`config.mk`:
```
export PLATFORM = ihp-sg13g2
export DESIGN_NAME = wb_trace_monitor
export DESIGN_NICKNAME = d
export VERILOG_FILES = /design/src/rtl/wb_trace_monitor.sv
export SDC_FILE = /design/constraint.sdc
export NUM_CORES = 1
export LEC_CHECK = 0
export ABC_AREA = 1
export BUFFER_PORTS_ARGS = -buffer_cell sg13g2_buf_2
export CAP_MARGIN = 20
export CORE_MARGIN = 20
export CORE_UTILIZATION = 55
export DETAILED_ROUTE_END_ITERATION = 12
export PLACE_DENSITY = 0.76
export SETUP_SLACK_MARGIN = 0.02
export SLEW_MARGIN = 0
export SYNTH_ARGS = -nofsm -noshare
export SYNTH_HDL_FRONTEND = slang
export SYNTH_SLANG_ARGS = --single-unit
```
`constraint.sdc`:
```
create_clock -name clk -period 6.7 [get_ports clk]
set_input_delay 0.67 -clock clk [delete_from_list [all_inputs] [get_ports clk]]
set_output_delay 0.67 -clock clk [all_outputs]
set_load 0.01 [all_outputs]
```
`src/rtl/wb_trace_monitor.sv`:
```
// Writeback trace monitor: cycle/retire counters, circular writeback log
// with indexed read-back, and stuck-PC halt detection.
module wb_trace_monitor #(
  parameter int DATA_W      = 32,
  parameter int REG_ADDR_W  = 5,
  parameter int DEPTH       = 16,
  parameter int CNT_W       = 32,
  parameter int HALT_CYCLES = 4
) (
  input  logic                     clk,
  input  logic                     rst,
  input  logic                     en,
  input  logic                     clear,
  input  logic                     wb_we,
  input  logic [REG_ADDR_W-1:0]    wb_dst,
  input  logic [DATA_W-1:0]        wb_data,
  input  logic [DATA_W-1:0]        pc_if,
  input  logic [$clog2(DEPTH)-1:0] rd_idx,
  output logic [REG_ADDR_W-1:0]    rd_dst,
  output logic [DATA_W-1:0]        rd_data,
  output logic                     rd_valid,
  output logic [$clog2(DEPTH):0]   entries,
  output logic [CNT_W-1:0]         cycle_cnt,
  output logic [CNT_W-1:0]         retire_cnt,
  output logic                     overflow,
  output logic                     halted,
  output logic [1:0]               state
);

  localparam int AW = $clog2(DEPTH);
  localparam int SW = $clog2(HALT_CYCLES);

  localparam logic [1:0] S_IDLE = 2'b00;
  localparam logic [1:0] S_RUN  = 2'b01;
  localparam logic [1:0] S_HALT = 2'b10;

  logic [REG_ADDR_W-1:0] buf_dst  [DEPTH];
  logic [DATA_W-1:0]     buf_data [DEPTH];

  logic [AW-1:0]     wr_ptr;
  logic [SW-1:0]     stuck;
  logic [DATA_W-1:0] last_pc;

  logic          active;
  logic          log_wr;
  logic          pc_same;
  logic          stuck_hit;
  logic          full;
  logic [AW-1:0] rd_addr;
  logic          rd_hit;

  assign active    = (state == S_RUN) && en;
  assign log_wr    = active && wb_we && (wb_dst != '0);
  assign pc_same   = (pc_if == last_pc);
  // Halt fires on the compare that brings the stuck count to HALT_CYCLES-1.
  assign stuck_hit = pc_same && (stuck == SW'(HALT_CYCLES - 2));
  assign full      = (entries == (AW + 1)'(DEPTH));
  assign rd_addr   = wr_ptr - AW'(1) - rd_idx;
  assign rd_hit    = ({1'b0, rd_idx} < entries);

  // Storage is never cleared; entries alone decides what is valid.
  always_ff @(posedge clk) begin
    if (log_wr && !rst && !clear) begin
      buf_dst[wr_ptr]  <= wb_dst;
      buf_data[wr_ptr] <= wb_data;
    end
  end

  always_ff @(posedge clk) begin
    if (rst || clear) begin
      state      <= S_IDLE;
      cycle_cnt  <= '0;
      retire_cnt <= '0;
      entries    <= '0;
      wr_ptr     <= '0;
      overflow   <= 1'b0;
      halted     <= 1'b0;
      stuck      <= '0;
      last_pc    <= '0;
    end else begin
      unique case (state)
        S_IDLE: if (en) state <= S_RUN;
        S_RUN: begin
          if (en) begin
            if (cycle_cnt != '1)
              cycle_cnt <= cycle_cnt + CNT_W'(1);
            if (pc_same)
              stuck <= stuck + SW'(1);
            else
              stuck <= '0;
            last_pc <= pc_if;
            if (stuck_hit) begin
              state  <= S_HALT;
              halted <= 1'b1;
            end
          end
        end
        default: ;
      endcase
      if (log_wr) begin
        wr_ptr <= wr_ptr + AW'(1);
        if (retire_cnt != '1)
          retire_cnt <= retire_cnt + CNT_W'(1);
        if (full)
          overflow <= 1'b1;
        else
          entries <= entries + (AW + 1)'(1);
      end
    end
  end

  // Read port samples pre-edge buffer state: no same-cycle bypass.
  always_ff @(posedge clk) begin
    if (rst || clear) begin
      rd_valid <= 1'b0;
      rd_dst   <= '0;
      rd_data  <= '0;
    end else begin
      rd_valid <= rd_hit;
      rd_dst   <= rd_hit ? buf_dst[rd_addr] : '0;
      rd_data  <= rd_hit ? buf_data[rd_addr] : '0;
    end
  end

endmodule
```
==> flow_summary_export.csv, run 1 <==
group,metric,value,unit
power,max-vdd-ir-drop,3.67,mV
setup_path,crit_family,"simple AND/OR/NAND/NOR gates",
detailed_routing,wl_metal4,4550,µm
setup_path,crit_chain,"nand2_2 -> nor3_1 -> nand4_1 -> nor3_2 -> nand4_1 -> nor3_2 -> nand4_1 -> nor3_2 -> nand4_1 -> nor3_2 -> nand4_1 -> nand2_1 -> buf_1 -> buf_1 -> buf_1 -> nand2_1 -> a21oi_1",
status,failed_checks,"fanout limit",
grt,grt_pass1_wl,200000,µm
timing,finalClockSkew,36.5,ps
layout,layout-drive-gt1-share,7.07,%
setup_path,crit_top_cell,"nand4_1",
clocking,cts_hold_buf,0,
placed_design,port_buffers,188,
clocking,cts_resized,0,
placed_design,placed_cell_area,72700,µm²
grt,overflow,0,
detailed_routing,antenna_left,0,
timing,fin_tns_setup,0,ps
layout,final_nets,5339,
setup_path,critPathArrivalTime,3590,ps
setup_path,cp.depth,17,
setup_path,worstSetupStartpointType,"flop",
clocking,clk_pin_slew_worst_paths,30,ps
detailed_routing,routedWlPerCell,24.4,µm
detailed_routing,routed_wl,129000,µm
timing,finalCritPeriodShare,50.6,%
power,power.density,130,nW/µm²
placed_design,dpl.hpwl,98500,µm
status,status,"finished with violations",
layout,fillers,5740,
detailed_routing,dr_wl_metal3,58300,µm
timing,fanout_violations,1,
setup_path,reg2regPathDepth,17,
setup_path,cp_max_fo,8,
logic_synthesis,synth-seq-area-share,55.7,%
timing,fmax,295,MHz
floorplanning,coreArea,117000,µm²
detailed_routing,vias,29700,
layout,syn_to_final_growth,19.6,%
layout,final_area,77900,µm²
detailed_routing,metal2Wirelength,65600,µm
clocking,clock_latency,360,ps
placed_design,gp_congestion,0.551,
logic_synthesis,syn_inst,4100,
floorplanning,tap_cells,0,
timing,report.final.slew_viol_count,0,
setup_path,cp-endpoint,"cycle_cnt[12]",
setup_path,critPathCaptureType,"flop",
setup_path,reg2reg_to,"cycle_cnt[12]",
setup_path,critPathKind,"reg2reg",
hold_path,hold_path_class,"reg2reg",
floorplanning,ios,189,
timing,hold_violations,0,
timing,rsz0062_at_grt,"no",
grt,antenna_found_initial,0,
setup_path,rrSetupSlack,3310,ps
grt,grt_max_degree,17,
logic_synthesis,ys_ff_latch,741,
detailed_routing,viasPerCell,5.65,
setup_path,cp-startpoint,"cycle_cnt[0]",
setup_path,cp_slowest_stage_delay,400,ps
floorplanning,start_util,55.7,%
grt,grt.total_usage,11.2,%
setup_path,cp.required,6900,ps
floorplanning,die_area,148000,µm²
clocking,cts_setup_buffers,0,
logic_synthesis,yosysWarnings,1,
detailed_routing,dr.pass1.iters,5,
timing,worst_pin_slew,723,ps
logic_synthesis,syn-cell-area,65100,µm²
clocking,cts_made_buffers,110,
detailed_routing,drcViolationCount,0,
floorplanning,die_y,384,µm
floorplanning,num_rows,90,
setup_path,crit_buf_inv,3,
clocking,cts_sinks,741,
clocking,root_buffer,"buf_16",
setup_path,slowest_stage,"nand4_1",
setup_path,timing.rr.start,"cycle_cnt[0]",
timing,min_period,3390,ps
detailed_routing,drt_iter0_drc,1566,
clocking,clockBufferDepth,3,
clocking,htree_levels,4,
grt,grt_pass1_vias,29900,
run,maxCapViolCount,0,
logic_synthesis,yosysUniqueCellTypes,35,
logic_synthesis,synth_top_flop_cell,"dfrbpq_1",
floorplanning,die_x,384,µm
clocking,cts_tree,"built",
power,cellLeakagePower,2.85,µW
logic_synthesis,syn_avg_cell_area,15.9,µm²
timing,setup_violations,0,
timing,slew_headroom,71.2,%
==> worst min path at each step <==
stage,start,end,cells after the start
finish,buf_data[4][31],buf_data[4][31],2
global route,buf_data[10][21],buf_data[10][21],2
CTS,buf_data[12][16],buf_data[12][16],2
detailed placement,buf_dst[12][0],buf_dst[12][0],2
global placement,buf_data[12][30],buf_data[12][30],2
floorplan,buf_data[0][0],buf_data[0][0],2
==> state kept, by name, indices dropped and copies added (netlist names) <==
signal / cells
last_pc: 32
rd_valid: 1
buf_dst: 80
rd_data: 32
halted: 1
stuck: 2
state: 2
retire_cnt: 32
entries: 5
cycle_cnt: 32
buf_data: 512
rd_dst: 5
overflow: 1
wr_ptr: 4
==> where the power goes <==
group | switching, µW | total, µW | internal, µW
Sequential | 12.1 | 6060 | 6040
Combinational | 231 | 310 | 78.5
Clock | 1280 | 3740 | 2460
Total | 1520 | 10100 | 8580
==> per-stage QoR <==
step	setup WS [ps]	std cells	hold WS [ps]	power [µW]	util [%]
floorplan	4340	4840	266	6300	-
global placement	3360	5149	275	6400	62.2
detailed placement	3290	5149	279	6400	62.2
CTS	3270	5263	286	10100	66.6
global route	2840	5263	293	10300	66.6
finish	3310	5265	284	10100	66.6
==> cell usage after synthesis, types with 10 or more instances <==
library cell  instances  area share, %
xor2_1               33           0.74
nand2b_1             41           0.57
dfrbpq_1            741             56
a21oi_2              24           0.53
buf_1               328            3.7
nor2_1               71           0.79
nor3_2               18           0.45
nand2_2              21           0.35
nand4_1              19           0.32
inv_1               142            1.2
a22oi_1              10           0.17
nand3_1              97            1.4
nand2_1             801            8.9
a21oi_1             271            3.8
xnor2_1              24           0.53
o21ai_1             942             13
nor3_1               14           0.20
and2_1              152            2.1
nor2b_1             302            4.2
==> worst min-delay path: cells and delay by family, from the launching register on <==
kind	cells	cell delay (ps)
AO/OA/AOI/OAI	1	40
AND/OR/NAND/NOR	1	40
flip-flops	1	170
==> cell families (layout without fill, tap and decap cells) <==
logic type	after synthesis	count (layout)	synth area share (%)
AOI/OAI and AO/OA	1248	1248	17.6
and+or+nand+nor	1551	1551	19.5
muxes	5	5	0.139
DFF	741	741	55.7
other	1	743	0.0111
xor gates and xnor gates	57	57	1.27
buffers and inverters	497	920	5.67
==> cell type report <==
type,count,area [µm²],share of cell area [%]
Inverter,144,791,1.02
Tie cell,741,5380,6.90
Antenna cell,2,10.9,0.0140
Timing Repair Buffer,662,5150,6.61
Sequential cell,741,36300,46.6
Multi-Input combinational cell,2861,25100,32.2
Clock buffer,114,5150,6.61
==> per-layer routing <==
layer   part of all wire (%)  vias up  GRT usage, %
Metal1                     -    15700             -
Metal2                    51    13400          26.8
Metal3                    45      638          18.4
Metal5                0.0070        -             0
Metal4                   3.5        4         0.306
==> cell usage in the layout, fill, tap and decap left out, drive strengths merged, types with 4 or more instances in the layout <==
cell,n
a22oi,10
buf,776
and2,152
or2,4
nor2,73
o21ai,942
nand2b,41
nor2b,303
nor4,5
inv,144
xnor2,24
dfrbpq,741
nor3,32
mux2,5
tiehi,741
nand2,822
xor2,33
a21oi,295
nand4,19
nand3,97
Note: power is estimated with default switching activity, not from simulation.
==> inputs of run 2 (changes only) <==
==> constraint.sdc (replaced) <==
create_clock -name clk -period 3.15 [get_ports clk]
set_input_delay 0.315 -clock clk [delete_from_list [all_inputs] [get_ports clk]]
set_output_delay 0.315 -clock clk [all_outputs]
set_load 0.01 [all_outputs]
==> run 2 against run 1 <==
  * First-iteration DRC count shrank 7.0%
  * Critical path type unchanged
  * The flow still finishes with violations (fanout limit)
  * Register-to-register slack got worse by 3000 ps
  * Critical endpoint is now retire_cnt[21]
  * Clock skew shrank 27 ps
  * Sequential share of layout area down 0.50 points
  * Via count is essentially flat
  * Power is 110% higher
  * Sequential cell count unchanged
  * Largest cell class unchanged
  * Cell area grew 1.1%
==> flow_summary_export.csv, run 2 (synthesized netlist as in run 1, its figures left out) <==
group,metric,value,unit
status,status,"finished with violations",
status,failed_checks,"fanout limit",
timing,setup_violations,0,
setup_path,cp.required,3360,ps
grt,grt.metal2_usage,26.9,%
floorplanning,tap_cells,0,
power,max-vdd-ir-drop,8.31,mV
setup_path,critPathArrivalTime,3090,ps
floorplanning,die_area,148000,µm²
floorplanning,die_x,384,µm
layout,final_area,78700,µm²
floorplanning,die_y,384,µm
clocking,cts_sinks,741,
timing,hold_violations,0,
layout,final_common_cell,"o21ai_1",
detailed_routing,antenna_left,0,
grt,antenna_found_initial,0,
detailed_routing,routed_wl,131000,µm
timing,worst_pin_slew,611,ps
setup_path,rrSetupSlack,270,ps
layout,multi_input_area,25100,µm²
timing,rsz0062_at_grt,"yes",
setup_path,slowest_stage,"nand4_1",
layout,layout_common_cells,"942 x o21ai_1, 801 x nand2_1, 741 x dfrbpq_1, 741 x tiehi, 517 x buf_1",
timing,slew_headroom,75.6,%
setup_path,crit_buf_inv,2,
run,maxCapViolCount,0,
timing,fmax,347,MHz
setup_path,crit_chain,"nand2_2 -> nor3_2 -> nand4_1 -> nor3_2 -> nand4_1 -> nor3_2 -> nand4_1 -> nor3_2 -> nand4_1 -> nor3_2 -> nand3_1 -> nand2_2 -> buf_1 -> buf_2 -> nand2_2 -> a21oi_2",
clocking,cts_resized,0,
clocking,root_buffer,"buf_16",
layout,final_nets,5428,
power,cellLeakagePower,2.81,µW
setup_path,cp_max_fo,8,
detailed_routing,dr.pass1.iters,5,
clocking,cts_tree,"built",
detailed_routing,routedWlPerCell,24.4,µm
setup_path,crit_top_cell,"nor3_2",
grt,grt_pass1_wl,200000,µm
hold_path,hold_path_class,"in2reg",
power,power.density,274,nW/µm²
clocking,htree_levels,4,
timing,fanout_violations,1,
layout,largest-register,"buf_data",
grt,grt-busiest-layer,"Metal2",
layout,ff_latch_area,36300,µm²
placed_design,gp_congestion,0.551,
detailed_routing,drt_iter0_drc,1457,
timing,finalCritPeriodShare,91.5,%
grt,overflow,0,
detailed_routing,vias,29700,
grt,grt_util_metal4,0.204,%
timing,min_period,2880,ps
setup_path,worstSetupStartpointType,"flop",
clocking,cts_made_buffers,110,
layout,largest_reg_flops,512,
clocking,clockBufferDepth,3,
floorplanning,coreArea,117000,µm²
floorplanning,num_rows,90,
placed_design,dpl.hpwl,100000,µm
setup_path,cp_slowest_stage_delay,240,ps
layout,fillers,5667,
setup_path,critPathCaptureType,"flop",
floorplanning,start_util,55.7,%
placed_design,port_buffers,188,
grt,grt_pass1_vias,29600,
floorplanning,ios,189,
placed_design,dp_slack,241,ps
clocking,clock_latency,350,ps
layout,top_regs,"buf_data: 512 flops, buf_dst: 80 flops",
setup_path,crit_family,"simple AND/OR/NAND/NOR gates",
setup_path,critPathKind,"reg2reg",
detailed_routing,drcViolationCount,0,
timing,report.final.slew_viol_count,0,
grt,grt.total_usage,11.3,%
timing,fin_ws,269,ps
placed_design,placed_cell_area,73500,µm²
clocking,clk_pin_slew_worst_paths,30,ps
grt,grt_max_degree,17,
grt,use_metal3,18.7,%
layout,syn_to_final_growth,20.9,%
timing,finalClockSkew,9.90,ps
detailed_routing,viasPerCell,5.55,
layout,layout-drive-gt1-share,7.81,%
-- run 2: cell count changes in the layout (fill, tap and decap cells not counted), sizes merged --
cell  before  now
buf      776  865
-- run 2: cell type report --
class	count	area share (%)
timing repair buffer	751	7.62
tie	741	6.83
sequential	741	46.1
multi-input combinational	2861	31.9
inverter	144	1.00
antenna	2	0.0138
clock buffer	114	6.54
-- run 2: layer usage --
layer   wire [µm]  up-vias
Metal1          -    15900
Metal5        225        -
Metal2      67000    13200
Metal3      59200      635
Metal4       4380        6
-- run 2: final timing paths --
kind                                      start         endpoint  cells past startpoint
worst max-delay path              retire_cnt[0]   retire_cnt[21]                     16
worst min-delay path                  pc_if[13]      last_pc[13]                      3
worst max register to register    retire_cnt[0]   retire_cnt[21]                     16
worst min register to register  buf_data[8][10]  buf_data[8][10]                      2
-- run 2: repair_timing --
item / 4_1_cts / 5_1_grt
setup endpoints to repair: 0 / 30
setup buffers: 0 / 7
hold buffers: 0 / 0
-- run 2: tightest hold or removal path, cell delays in order --
cell     delay, ps
buf_2           60
inv_1           30
a21oi_1         40
-- run 2: metrics by stage --
step	hold slack [ps]	setup TNS (ps)	total power [µW]	cells	utilization, %
after floorplan	266	0	13400	4840	-
after global placement	275	0	13600	5230	62.9
after detailed placement	279	0	13600	5231	62.9
after CTS	88.8	0	21600	5345	67.3
after global routing	83.6	-27.5	22000	5352	67.3
final	149	0	21500	5354	67.3
-- run 2: report_power, final --
| part | internal (µW) | switching (µW) |
|---|---|---|
| clock | 5230 | 2760 |
| sequential | 12900 | 25.5 |
| combinational | 181 | 493 |
| total | 18300 | 3280 |
==> inputs of run 3 (changes only) <==
--- a/config.mk
+++ b/config.mk
@@ -8,9 +8,9 @@
 export ABC_AREA = 1
 export BUFFER_PORTS_ARGS = -buffer_cell sg13g2_buf_2
 export CAP_MARGIN = 20
-export CORE_MARGIN = 20
 export CORE_UTILIZATION = 55
 export DETAILED_ROUTE_END_ITERATION = 12
+export MAX_ROUTING_LAYER = Metal4
 export PLACE_DENSITY = 0.76
 export SETUP_SLACK_MARGIN = 0.02
 export SLEW_MARGIN = 0
==> run 3 against run 2 <==
  * The flow still finishes with violations (fanout limit)
  * Sequential power barely moved
  * First-iteration DRC count up 17%
  * Setup slack better by 26 ps
  * Sequential cell count stayed put
  * Largest cell class unchanged
  * Non-clock buffer count is 16 lower
  * Clock skew up 1.9 ps
==> flow_summary_export.csv, run 3 (synthesized netlist as in run 1, its figures left out) <==
group,metric,value,unit
status,status,"finished with violations",
status,failed_checks,"fanout limit",
setup_path,cp_max_fo,8,
timing,min_period,2850,ps
layout,syn_to_final_growth,20.8,%
layout,layout_common_cells,"942 x o21ai_1, 801 x nand2_1, 741 x dfrbpq_1, 741 x tiehi, 496 x buf_1",
floorplanning,die_y,379,µm
layout,diodes,0,
detailed_routing,routedWlPerCell,24.7,µm
setup_path,critPathCaptureType,"flop",
grt,grt_pass1_vias,30100,
clocking,cts_resized,0,
setup_path,worstSetupStartpointType,"flop",
power,power.density,274,nW/µm²
floorplanning,num_rows,90,
grt,overflow,0,
timing,fin_tns_setup,0,ps
grt,grt_pass1_wl,203000,µm
layout,largest_reg_flops,512,
setup_path,reg2reg_to,"retire_cnt[9]",
clocking,cts_sinks,741,
layout,largest-register,"buf_data",
power,max-vdd-ir-drop,8.96,mV
floorplanning,die_area,144000,µm²
setup_path,slowest_stage,"dfrbpq_1",
timing,setup_violations,0,
setup_path,reg2regPathDepth,18,
setup_path,cp-endpoint,"retire_cnt[9]",
placed_design,gp_congestion,0.675,
timing,rsz0062_at_grt,"no",
timing,worst_pin_slew,657,ps
timing,fanout_violations,1,
floorplanning,coreArea,117000,µm²
detailed_routing,antenna_left,0,
clocking,clock_latency,350,ps
clocking,clk_pin_slew_worst_paths,30,ps
hold_path,hold_path_class,"in2reg",
run,maxCapViolCount,0,
detailed_routing,viasPerCell,5.68,
layout,final_common_cell,"o21ai_1",
layout,fillers,5772,
layout,top_regs,"buf_data: 512 flops, buf_dst: 80 flops",
detailed_routing,vias,30300,
floorplanning,ios,189,
layout,final_nets,5412,
grt,grt_max_degree,17,
timing,report.final.slew_viol_count,0,
floorplanning,tap_cells,0,
grt,grt.total_usage,16.2,%
setup_path,critPathArrivalTime,3070,ps
clocking,clockBufferDepth,3,
setup_path,cp-startpoint,"retire_cnt[0]",
placed_design,port_buffers,188,
clocking,htree_levels,4,
setup_path,cp_slowest_stage_delay,220,ps
setup_path,cp.required,3370,ps
clocking,root_buffer,"buf_16",
timing,finalCritPeriodShare,90.6,%
clocking,cts_setup_buffers,0,
setup_path,crit_chain,"nand2_2 -> nor3_2 -> nand4_1 -> nor3_2 -> nand4_1 -> nor3_2 -> nand4_1 -> buf_2 -> nor3_2 -> nand4_1 -> buf_2 -> nor3_2 -> nand3_1 -> nand2_2 -> buf_2 -> buf_1 -> nand2_2 -> a21oi_2",
timing,fmax,350,MHz
setup_path,crit_top_cell,"nor3_2",
timing,slew_headroom,73.8,%
detailed_routing,drt_iter0_drc,1699,
detailed_routing,drcViolationCount,0,
timing,hold_violations,0,
detailed_routing,routed_wl,132000,µm
setup_path,critPathKind,"reg2reg",
setup_path,timing.rr.start,"retire_cnt[0]",
timing,final.hold.worst_slack,141,ps
floorplanning,die_x,379,µm
power,cellLeakagePower,2.80,µW
floorplanning,start_util,55.7,%
layout,layout-drive-gt1-share,7.93,%
timing,finalClockSkew,11.8,ps
clocking,cts_hold_buf,0,
detailed_routing,dr.pass1.iters,5,
clocking,cts_made_buffers,110,
grt,antenna_found_initial,0,
clocking,cts_tree,"built",
setup_path,rrSetupSlack,300,ps
placed_design,dpl.hpwl,100000,µm
==> run 3: cell count changes in the layout (fill, tap and decap cells not counted) <==
cell       previous run  this run
buf_2               220       219
buf_1               517       496
buf_8                 6         5
antennanp             2         0
buf_4                 9        16
==> run 3: layout make-up <==
type | instances | area [µm²] | share of cell area (%)
clock buffers | 114 | 5150 | 6.55
inverters | 144 | 791 | 1.01
multi-input cells | 2861 | 25100 | 31.9
flip-flops and latches | 741 | 36300 | 46.2
tie cells | 741 | 5380 | 6.84
repair buffers | 735 | 5910 | 7.52
==> run 3: how the worst min path moves through the flow <==
| stage | start | end | depth (start not counted) |
|---|---|---|---|
| after floorplan | buf_data[0][0] | buf_data[0][0] | 2 |
| after global placement | buf_data[6][3] | buf_data[6][3] | 2 |
| after detailed placement | buf_data[4][29] | buf_data[4][29] | 2 |
| after CTS | pc_if[20] | last_pc[20] | 3 |
| after global routing | pc_if[21] | last_pc[21] | 3 |
| final | pc_if[20] | last_pc[20] | 3 |
==> run 3: layer usage <==
metal	wire length (µm)	vias to the layer above	track usage [%]
Metal5	0	-	-
Metal4	4810	0	0.265
Metal3	58600	737	18.9
Metal2	68600	13700	28.6
Metal1	-	15900	-
==> run 3: worst max-delay path, delay by kind of cell (launching register included) <==
kind | cells | cell delay, ps
flip-flops | 1 | 220
AND/OR/NAND/NOR | 13 | 1820
buffers and inverters | 4 | 600
AO/OA/AOI/OAI | 1 | 70
==> run 3: where the power goes <==
part	internal [µW]	switching, µW
clock	5230	2760
sequential	12900	25.9
combinational	180	496
==> run 3: per-stage QoR <==
step	cell area, µm²	power, µW	utilization [%]	instances	setup WS (ps)
CTS	78600	21600	67.2	5327	223
floorplan	70500	13400	-	4840	789
finish	78700	21600	67.3	5336	296
global route	78700	22000	67.3	5336	17.5
detailed placement	73400	13600	62.8	5213	239
global placement	73400	13600	62.8	5213	379
